## src/rtl/download_tx.sv

```systemverilog
// download_tx: memory-dump UART transmitter sending a 16-bit length header then LENGTH bytes as 8N1
// Ports:
//   clk, rst_n (async active-low), clk_enable (global advance, everything holds when low)
//   start/length/base_addr : dump request, sampled only when idle
//   mem_re/mem_addr/mem_rdata : memory read port, data valid one enabled cycle after mem_re
//   tx : serial line (idle high); busy : dump in progress; done : one-cycle completion pulse
module download_tx #(
  parameter int CLOCK_RATE = 25175000,
  parameter int BAUD_RATE  = 9600,
  parameter int ADDR_WIDTH = 32
) (
  input  logic                  clk,
  input  logic                  rst_n,
  input  logic                  clk_enable,
  input  logic                  start,
  input  logic [15:0]           length,
  input  logic [ADDR_WIDTH-1:0] base_addr,
  output logic                  mem_re,
  output logic [ADDR_WIDTH-1:0] mem_addr,
  input  logic [7:0]            mem_rdata,
  output logic                  tx,
  output logic                  busy,
  output logic                  done
);
  localparam int CPB = CLOCK_RATE / BAUD_RATE;
  localparam int BW  = (CPB > 1) ? $clog2(CPB) : 1;
  typedef enum logic [2:0] {IDLE, LOAD, FETCH, WAIT, SHIFT, FINISH} state_t;
  state_t r_state, w_next;
  logic [15:0]           r_len, r_rem;
  logic [1:0]            r_idx;
  logic [ADDR_WIDTH-1:0] r_cur, r_addr;
  logic [9:0]            r_frame;
  logic [3:0]            r_bit;
  logic [BW-1:0]         r_baud;
  logic                  w_bit_end, w_frame_end;
  assign w_bit_end   = r_baud == BW'(CPB - 1);
  assign w_frame_end = w_bit_end && r_bit == 4'd9;
  assign mem_re   = r_state == FETCH;
  assign mem_addr = r_addr;
  assign done     = r_state == FINISH;
  assign busy     = r_state != IDLE && r_state != FINISH;
  // The frame register holds {stop, data, start}; bit 0 is always the bit on the line.
  assign tx       = r_state == SHIFT ? r_frame[0] : 1'b1;
  always_comb begin
    w_next = r_state;
    case (r_state)
      IDLE:    w_next = start ? LOAD : IDLE;
      LOAD:    w_next = r_idx < 2'd2 ? SHIFT : (r_rem != 16'd0 ? FETCH : FINISH);
      FETCH:   w_next = WAIT;
      WAIT:    w_next = SHIFT;
      SHIFT:   w_next = w_frame_end ? LOAD : SHIFT;
      FINISH:  w_next = IDLE;
      default: w_next = IDLE;
    endcase
  end
  always_ff @(posedge clk or negedge rst_n)
    if (!rst_n) r_state <= IDLE;
    else if (clk_enable) r_state <= w_next;
  always_ff @(posedge clk or negedge rst_n) begin
    if (!rst_n) begin
      r_len   <= '0;
      r_rem   <= '0;
      r_idx   <= '0;
      r_cur   <= '0;
      r_addr  <= '0;
      r_frame <= '1;
      r_bit   <= '0;
      r_baud  <= '0;
    end else if (clk_enable) begin
      case (r_state)
        IDLE: if (start) begin
          r_len <= length;
          r_rem <= length;
          r_cur <= base_addr;
          r_idx <= '0;
        end
        LOAD: begin
          // r_idx saturates at 2: the two header bytes come from the latched length.
          if (r_idx < 2'd2) begin
            r_frame <= {1'b1, r_idx[0] ? r_len[7:0] : r_len[15:8], 1'b0};
            r_idx   <= r_idx + 2'd1;
          end else if (r_rem != 16'd0) r_addr <= r_cur;
          r_baud <= '0;
          r_bit  <= '0;
        end
        WAIT: begin
          r_frame <= {1'b1, mem_rdata, 1'b0};
          r_cur   <= r_cur + 1'b1;
          r_rem   <= r_rem - 16'd1;
        end
        SHIFT: if (w_bit_end) begin
          r_baud  <= '0;
          r_bit   <= r_bit + 4'd1;
          r_frame <= {1'b1, r_frame[9:1]};
        end else r_baud <= r_baud + 1'b1;
        default: ;
      endcase
    end
  end
endmodule

```

## config.mk

```make
export PLATFORM = asap7
export DESIGN_NAME = download_tx
export DESIGN_NICKNAME = d
export VERILOG_FILES = /design/src/rtl/download_tx.sv
export SDC_FILE = /design/constraint.sdc
export NUM_CORES = 1
export LEC_CHECK = 0
export ABC_CLOCK_PERIOD_IN_PS = 770
export BUFFER_PORTS_ARGS = -buffer_cell BUFx2_ASAP7_75t_R
export CELL_PAD_IN_SITES_DETAIL_PLACEMENT = 1
export CELL_PAD_IN_SITES_GLOBAL_PLACEMENT = 2
export CORE_UTILIZATION = 43
export CORNER = WC
export CTS_CLUSTER_DIAMETER = 8
export DETAILED_ROUTE_END_ITERATION = 10
export PLACE_DENSITY_LB_ADDON = 0.3
export REMOVE_ABC_BUFFERS = 1
export SETUP_SLACK_MARGIN = 15.0
export SLEW_MARGIN = 20
export SYNTH_ARGS = -nofsm -noshare
export SYNTH_HDL_FRONTEND = slang
export SYNTH_SLANG_ARGS = --single-unit
```

## constraint.sdc

```tcl
# times in ps, capacitances in fF
create_clock -name clk -period 770 [get_ports clk]
set_input_delay 231 -clock clk [delete_from_list [all_inputs] [get_ports clk]]
set_output_delay 231 -clock clk [all_outputs]
set_load 1 [all_outputs]
```

After elaboration in Yosys (flattened, before gate mapping):

Index checks and enable logic that the tools add are counted.
Widths: inputs -> output; s select.

* register bits after elaboration: 127
* input bits: 60
* output and inout port bits: 36
* logic and storage cells: 64

* muxes and demuxes: 21
* eq/ne operators: 11
* bitwise logic cells: 1
* magnitude comparators: 1
* add/sub/neg operators: 5
* reduce and logical (&&, ||, !) cells: 16

Operators with widths (number)
* $pmux 32 s2: 1
* $add 32x1->32 const B: 1
* $mux 32: 1
* $pmux 16 s2: 1
* $pmux 10 s3: 1
* $pmux 12 s2: 1
* $mux 10: 2
* $mux 16: 1
* $reduce_bool 16->1: 1
* $sub 16x1->16 const B: 1
* $pmux 3 s5: 1
* $add 12x1->12 const B: 1
* $eq 12x12->1 const B: 1
* $mux 12: 1
* $reduce_and 4->1: 3
* $mux 3: 3
* $reduce_and 3->1: 3
* $mux 8: 1
* $pmux 4 s2: 1
* $eq 3x2->1 const B: 2
* $eq 3x3->1 const B: 2
* $ne 2x2->1 const B: 3
* $reduce_bool 2->1: 3
* $reduce_bool 3->1: 2
* 14 further kinds: 17

Longest topological paths before layout:

Gate-level depths: netlist (run 1).

* word-level depth: 4
* gate-level depth with buffers: 8
* gate-level depth less buffers: 5

Worst setup path after synthesis (run 1):

Ideal clock, no wire load.

* path type: input to register
* start point: input port clk_enable
* end point: register r_cur[17]
* data required time: 735.8 ps
* path buffers: 3
* library setup time: 34.2 ps
* arrival time: 536.0 ps
* slack: 199.8 ps
* stages on the path: 7
* cells stage by stage: AND5x1 -> AOI21x1 -> BUFx4f -> BUFx2 -> BUFx2 -> OAI21x1 -> OA21x2

* word-level cells in the longest chain between the ends: 1

RTL lines
* start, declared: line 14 `input logic clk_enable,`
* $reduce_and 3->1 (no source line)
* end signal, assigned: line 74 `r_cur <= base_addr;`
* end signal, assigned: line 88 `r_cur <= r_cur + 1'b1;`
* end, declared: line 31 `logic [ADDR_WIDTH-1:0] r_cur, r_addr;`

No other way between the ends.
A chain may end at the register's enable or synchronous reset.

Worst setup path in the final report (run 1):

* start point: register r_state[2]
* end point: output port tx

* word-level cells in the longest chain between the ends: 2

RTL lines
* start, declared: line 28 `state_t r_state, w_next;`
* start signal, assigned: line 58 `else if (clk_enable) r_state <= w_next;`
* $eq 3x3->1: line 43 `assign tx = r_state == SHIFT ? r_frame[0] : 1'b1;`
* $mux 1: line 43
* end, declared: line 21 `output logic tx,`

No other way between the ends.

==> results of run 1 <==
layout make-up:
cell class,count,share of cell area (%)
multi-input cells,506,40.91
flip-flops and latches,126,37.69
repair buffers,118,7.179
tie cells,126,4.349
clock buffers,23,3.601
inverters,79,2.784
well taps,116,2.669
clock inverters,9,0.8168
through the flow:
stage | setup TNS [ps] | hold WS (ps) | util (%)
floorplan | -4784 | 78.95 | -
global placement | 0 | 83.84 | 48.91
detailed placement | 0 | 83.37 | 48.91
CTS | 0 | 83.26 | 51.18
global route | 0 | 86.16 | 51.32
finish | 0 | 83.23 | 51.32
layer usage:
metal	wire (µm)	GRT usage, %	part of all wire [%]
M4	199	1.948	8.1
M2	1029	23.73	42
M3	1163	17.92	47
M6	0	0	0
M5	66	2.542	2.7
M7	0	0	0
layout by cell type (no fill, tap or decap), types with 5 or more instances in the layout:
master	synthesis	routed
BUFx10	0	22
AOI22x1	24	24
AND4x1	18	18
OA211x2	10	10
OR3x1	43	43
AND2x2	21	21
NOR2x1	34	34
OAI21x1	31	31
TIEHIx1	1	126
DFFASRHQNx1	126	126
OA21x2	40	40
AOI21x1	45	45
AND3x1	52	52
OA22x2	5	5
NAND2x1	24	24
INVx4	0	6
OR5x1	6	6
AO21x1	75	75
INVx1	78	78
OR4x1	31	31
OR2x2	13	13
BUFx2	49	108
power by group through the flow:
stage / logic (mW) / clock network (mW) / registers (mW)
6_report: 0.305 / 0.168 / 0.324
5_1_grt: 0.323 / 0.175 / 0.330
4_1_cts: 0.306 / 0.170 / 0.324
3_5_place_dp: 0.305 / 0 / 0.327
3_3_place_gp: 0.302 / 0 / 0.327
2_1_floorplan: 0.243 / 0 / 0.315
worst min-delay path by stage:
stage                 startpoint            to  slack (ps)  cells after the start
global placement       r_len[15]     r_len[15]          84                      1
global route        mem_addr[18]  mem_addr[18]          86                      1
floorplan              r_len[15]     r_len[15]          79                      1
CTS                    r_len[15]     r_len[15]          83                      1
detailed placement     r_len[15]     r_len[15]          83                      1
finish               mem_addr[5]   mem_addr[5]          83                      1
registers in the layout, indices dropped and copies added (netlist names):
register / flops
mem_addr: 32
r_baud: 12
r_bit: 4
r_cur: 32
r_frame: 9
r_idx: 2
r_len: 16
r_rem: 16
r_state: 3
kinds of logic after synthesis:
family,after synthesis
XOR/XNOR,4
AO/OA/AOI/OAI,249
AND/OR/NAND/NOR,253
buffers and inverters,138
other,1
flip-flops,126
worst max-delay path, delay by kind of cell (launching register included):
family	cells	cell delay, ps
and+or+nand+nor	2	130
DFF	1	149
buffers and inverters	2	74
==> impl_metrics.ini, run 1 <==
[status]
outcome = complete, no violations

[placed_design]
dp.cells = 1069
dp_hpwl_um = 1726
io_buffers = 95
post-place-ws_ps = 89.92
gp_congestion = 0.5507
place_area_um2 = 120.8

[clock_network]
cts_tree = built
clock-sinks = 126
clkLatencyLatePin_ps = 123
root_buffer = BUFx4
post-cts-setup-buffers = 0
cts_buffer_depth = 2
ctsResizeCount = 0
htreeDepth = 4
postCtsHoldBufs = 0
clk_pin_slew_ps = 22
numCtsBuffers = 17

[power]
p_sw_mw = 0.2926
p_int_mw = 0.5036
irDropWorstVdd_mv = 1.741
power.total_mw = 0.7973
power.density_nw_per_um2 = 6292
p_seq_share_pct = 40.7
share_comb_of_total_power_pct = 38.3
switching_share_pct = 36.69
pwr-share-clk_pct = 21.1
p_leak_nw = 1187

[floorplanning]
ios = 96
start_util_pct = 43.72
fp-row-count = 58
die_area_um2 = 318.4
die_h_um = 17.84
die_w_um = 17.84
core_area_um2 = 246.9

[yosys]
postSynthCellCount = 771
synthAdderAreaFrac_pct = 0
synth_ff_type = DFFASRHQNx1
synth_common_cells = DFFASRHQNx1, INVx1, AO21x1
syn_area_um2 = 108.0
yosysUniqueCellTypes = 41
synth.yosys.seq_area_share_pct = 44.25
yosys.area_share.simple_pct = 21.81
synth_top_area_share_pct = 44.25
async_flop_share_pct = 100.0
synth-compound-area-share_pct = 25.62
yosysMostFrequentCell = DFFASRHQNx1
yosys-top-cells-area = DFFASRHQNx1, AO21x1, AOI21x1, AND3x1, OA21x2
synth_top_cell_by_area = DFFASRHQNx1
synth_xor_area_share_pct = 0.5943
synth_comb_area_leader = compound AO/OA/AOI/OAI gates
ys_ff_latch = 126
yosys_warnings = 1
syn_avg_cell_area_um2 = 0.1400

[global_route]
grt_max_degree = 62
grt_pass1_wl_um = 3907
grt_pass1_vias = 7605
track_usage_pct = 9.358
overflow = 0

[routing]
wl_per_cell_um = 2.229
ant_nets = 0
num_vias = 8114
dr.pass1.iters = 4
drc_errors = 0
routed_wl_um = 2459
routed_via_density = 7.356
drt-initial-drc-count = 217

[setup_path]
path_cells = INVx6, AND2x2, NAND2x1, BUFx2
crit_end = tx
crit_fanout = 22
critical_path.startpoint_type = register
r2r-start = r_state[2]
reg2reg_to = r_frame[8]
cpMaxStageDelayCell = DFFASRHQNx1
crit_type = register to output port
slowest_delay_ps = 149
critPathRequiredTime_ps = 539
rr_worst_depth = 5
cp-startpoint = r_state[2]
cp_data_arrival_time_ps = 479
ff2ff_setup_slack_ps = 165
cp-end-kind = output port

[hold_path]
holdCritPathClass = register to register

[layout]
area_growth_pct = 17.40
stdcell_area_um2 = 126.7
nFillCells = 1705
seqCellArea_um2 = 47.76
drive_above_1_share_pct = 25.73
nNetsFinal = 1034
multi_input_area_um2 = 51.85
antennaDiodeCount = 0
final_cells = 1103

[sta]
hold_viol = 0
rsz0062_at_grt = no
clock_skew_ps = 8.310
fin_crit_ps = 710.5
slew_violations = 0
maxSlewHeadroom_pct = 25.05
tightestPinTransition_ps = 239.8
layout_setup_ws_ps = 59.54
timing.fmax_mhz = 1408
fin_crit_sh_pct = 92.27
finalSetupViolCount = 0

[job]
maxCapViolCount = 0
Power figures use the tool's default switching activity.
==> inputs of run 2 (changes only) <==
Settings changed: CORE_UTILIZATION 43 to 30, RECOVER_POWER set to 100.
==> run 2 against run 1 <==
  * The flow now finishes with violations (max-slew violations)
  * Critical path depth did not move
  * First-iteration DRC count decreased by 30%
  * Clock-buffer cell count increased by 3
  * Total power grew 0.46%
  * Routed wire length rose by 9.5%
  * Sequential cell count stayed put
  * Clock skew rose by 0.48 ps
  * Combinational power about the same
  * Worst setup slack worse by 9.1 ps
  * Via count grew 0.15%
  * Maximum frequency is 1.3% lower
  * Largest power group unchanged
==> impl_metrics.ini, run 2 (synthesized netlist as in run 1, its figures left out) <==
[floorplanning]
start_util_pct = 30.66
die_w_um = 20.97
die_h_um = 20.97
fp-row-count = 69
ios = 96
die_area_um2 = 439.7
core_area_um2 = 352.1

[clock_network]
cts_tree = built
clock-sinks = 126
htreeDepth = 4
post-cts-setup-buffers = 0
numCtsBuffers = 17
postCtsHoldBufs = 0
root_buffer = BUFx4
clk_pin_slew_ps = 24
clkLatencyLatePin_ps = 126
ctsResizeCount = 0
cts_buffer_depth = 2

[setup_path]
critical_path.startpoint_type = register
cpMaxStageDelayCell = DFFASRHQNx1
cp_data_arrival_time_ps = 489
cp-end-kind = output port
r2r-start = r_state[0]
slowest_delay_ps = 152
crit_type = register to output port
path_cells = INVx6, AND2x2, NAND2x1, BUFx2
crit_fanout = 22
ff2ff_setup_slack_ps = 168
critPathRequiredTime_ps = 539
reg2reg_to = r_cur[23]
rr_worst_depth = 7

[routing]
num_vias = 8126
wl_per_cell_um = 2.404
dr.pass1.iters = 3
drc_errors = 0
drt-initial-drc-count = 151
wl_m4_um = 162
routed_via_density = 7.255
routed_wl_um = 2693
drt-m2-wl_um = 1161
wl_m3_um = 1291
ant_nets = 0

[sta]
clock_skew_ps = 8.790
layout_setup_ws_ps = 50.42
tightestPinTransition_ps = 427.0
fin_setup_tns_ps = 0
rsz0062_at_grt = no
holdWs_ps = 83.62
maxSlewHeadroom_pct = -33.45
fin_crit_ps = 719.6
fin_crit_sh_pct = 93.45
slew_violations = 108
timing.fmax_mhz = 1390
finalSetupViolCount = 0
hold_viol = 0

[hold_path]
holdCritPathClass = register to register
hp-start = mem_addr[13]
min_to = mem_addr[13]
hold_depth = 1

[global_route]
grt_pass1_wl_um = 4192
overflow = 0
track_usage_pct = 7.624
grt_max_degree = 55
grt_pass1_vias = 7605

[placed_design]
gp_congestion = 0.5440
io_buffers = 95
post-place-ws_ps = 130.3
dp.cells = 1088
place_area_um2 = 121.4
dp_hpwl_um = 1904

[status]
outcome = finished with violations
violations = max-slew violations

[layout]
final_cells = 1120
multi_input_area_um2 = 51.83
drive_above_1_share_pct = 25.25
antennaDiodeCount = 0
nFillCells = 2075
seqCellArea_um2 = 47.76
layout_common_cells = DFFASRHQNx1, TIEHIx1, BUFx2
area_growth_pct = 17.38
nNetsFinal = 1029
utilization_pct = 35.99
stdcell_area_um2 = 126.7

[power]
power.density_nw_per_um2 = 6321
irDropWorstVdd_mv = 1.479
p_leak_nw = 1170
power.total_mw = 0.8010

[job]
maxCapViolCount = 0
==> run 2: how the worst max path moves through the flow <==
stage | from | slack, ps | depth (start not counted) | endpoint
finish | r_state[2] | 50 | 4 | tx
global route | r_state[2] | 18 | 4 | tx
CTS | r_state[2] | 38 | 4 | tx
detailed placement | clk_enable | 130 | 6 | r_cur[19]
global placement | clk_enable | 132 | 7 | r_cur[12]
floorplan | clk_enable | -163 | 5 | r_cur[29]
==> run 2: report_power, final <==
part | internal [mW] | switching [mW] | total, mW
registers | 0.248 | 0.0766 | 0.325
clock network | 0.106 | 0.0650 | 0.171
logic | 0.154 | 0.150 | 0.305
total | 0.508 | 0.292 | 0.801
==> run 2: final cells by class <==
class                           count  area share, %
Sequential cell                   126          37.69
Tie cell                          126          4.349
Tap cell                          138          3.176
Clock buffer                       26          3.912
Inverter                           79          2.784
Clock inverter                      6         0.4027
Timing Repair Buffer              113          6.777
Multi-Input combinational cell    506          40.90
==> run 2: worst max-delay path, delay by kind of cell, from the launching register on <==
family | cells | cell delay [ps]
flip-flops | 1 | 152
AND/OR/NAND/NOR | 2 | 130
buffers and inverters | 2 | 77
==> run 2: per-layer routing <==
metal  part of all wire [%]  global-route usage, %  vias to the layer above
M2                       43                  18.56                     4708
M1                        -                      -                     3007
M5                      2.9                  2.216                        0
M4                      6.0                  1.921                       78
M7                        0                      0                        -
M3                       48                  14.66                      333
M6                        0                      0                        0
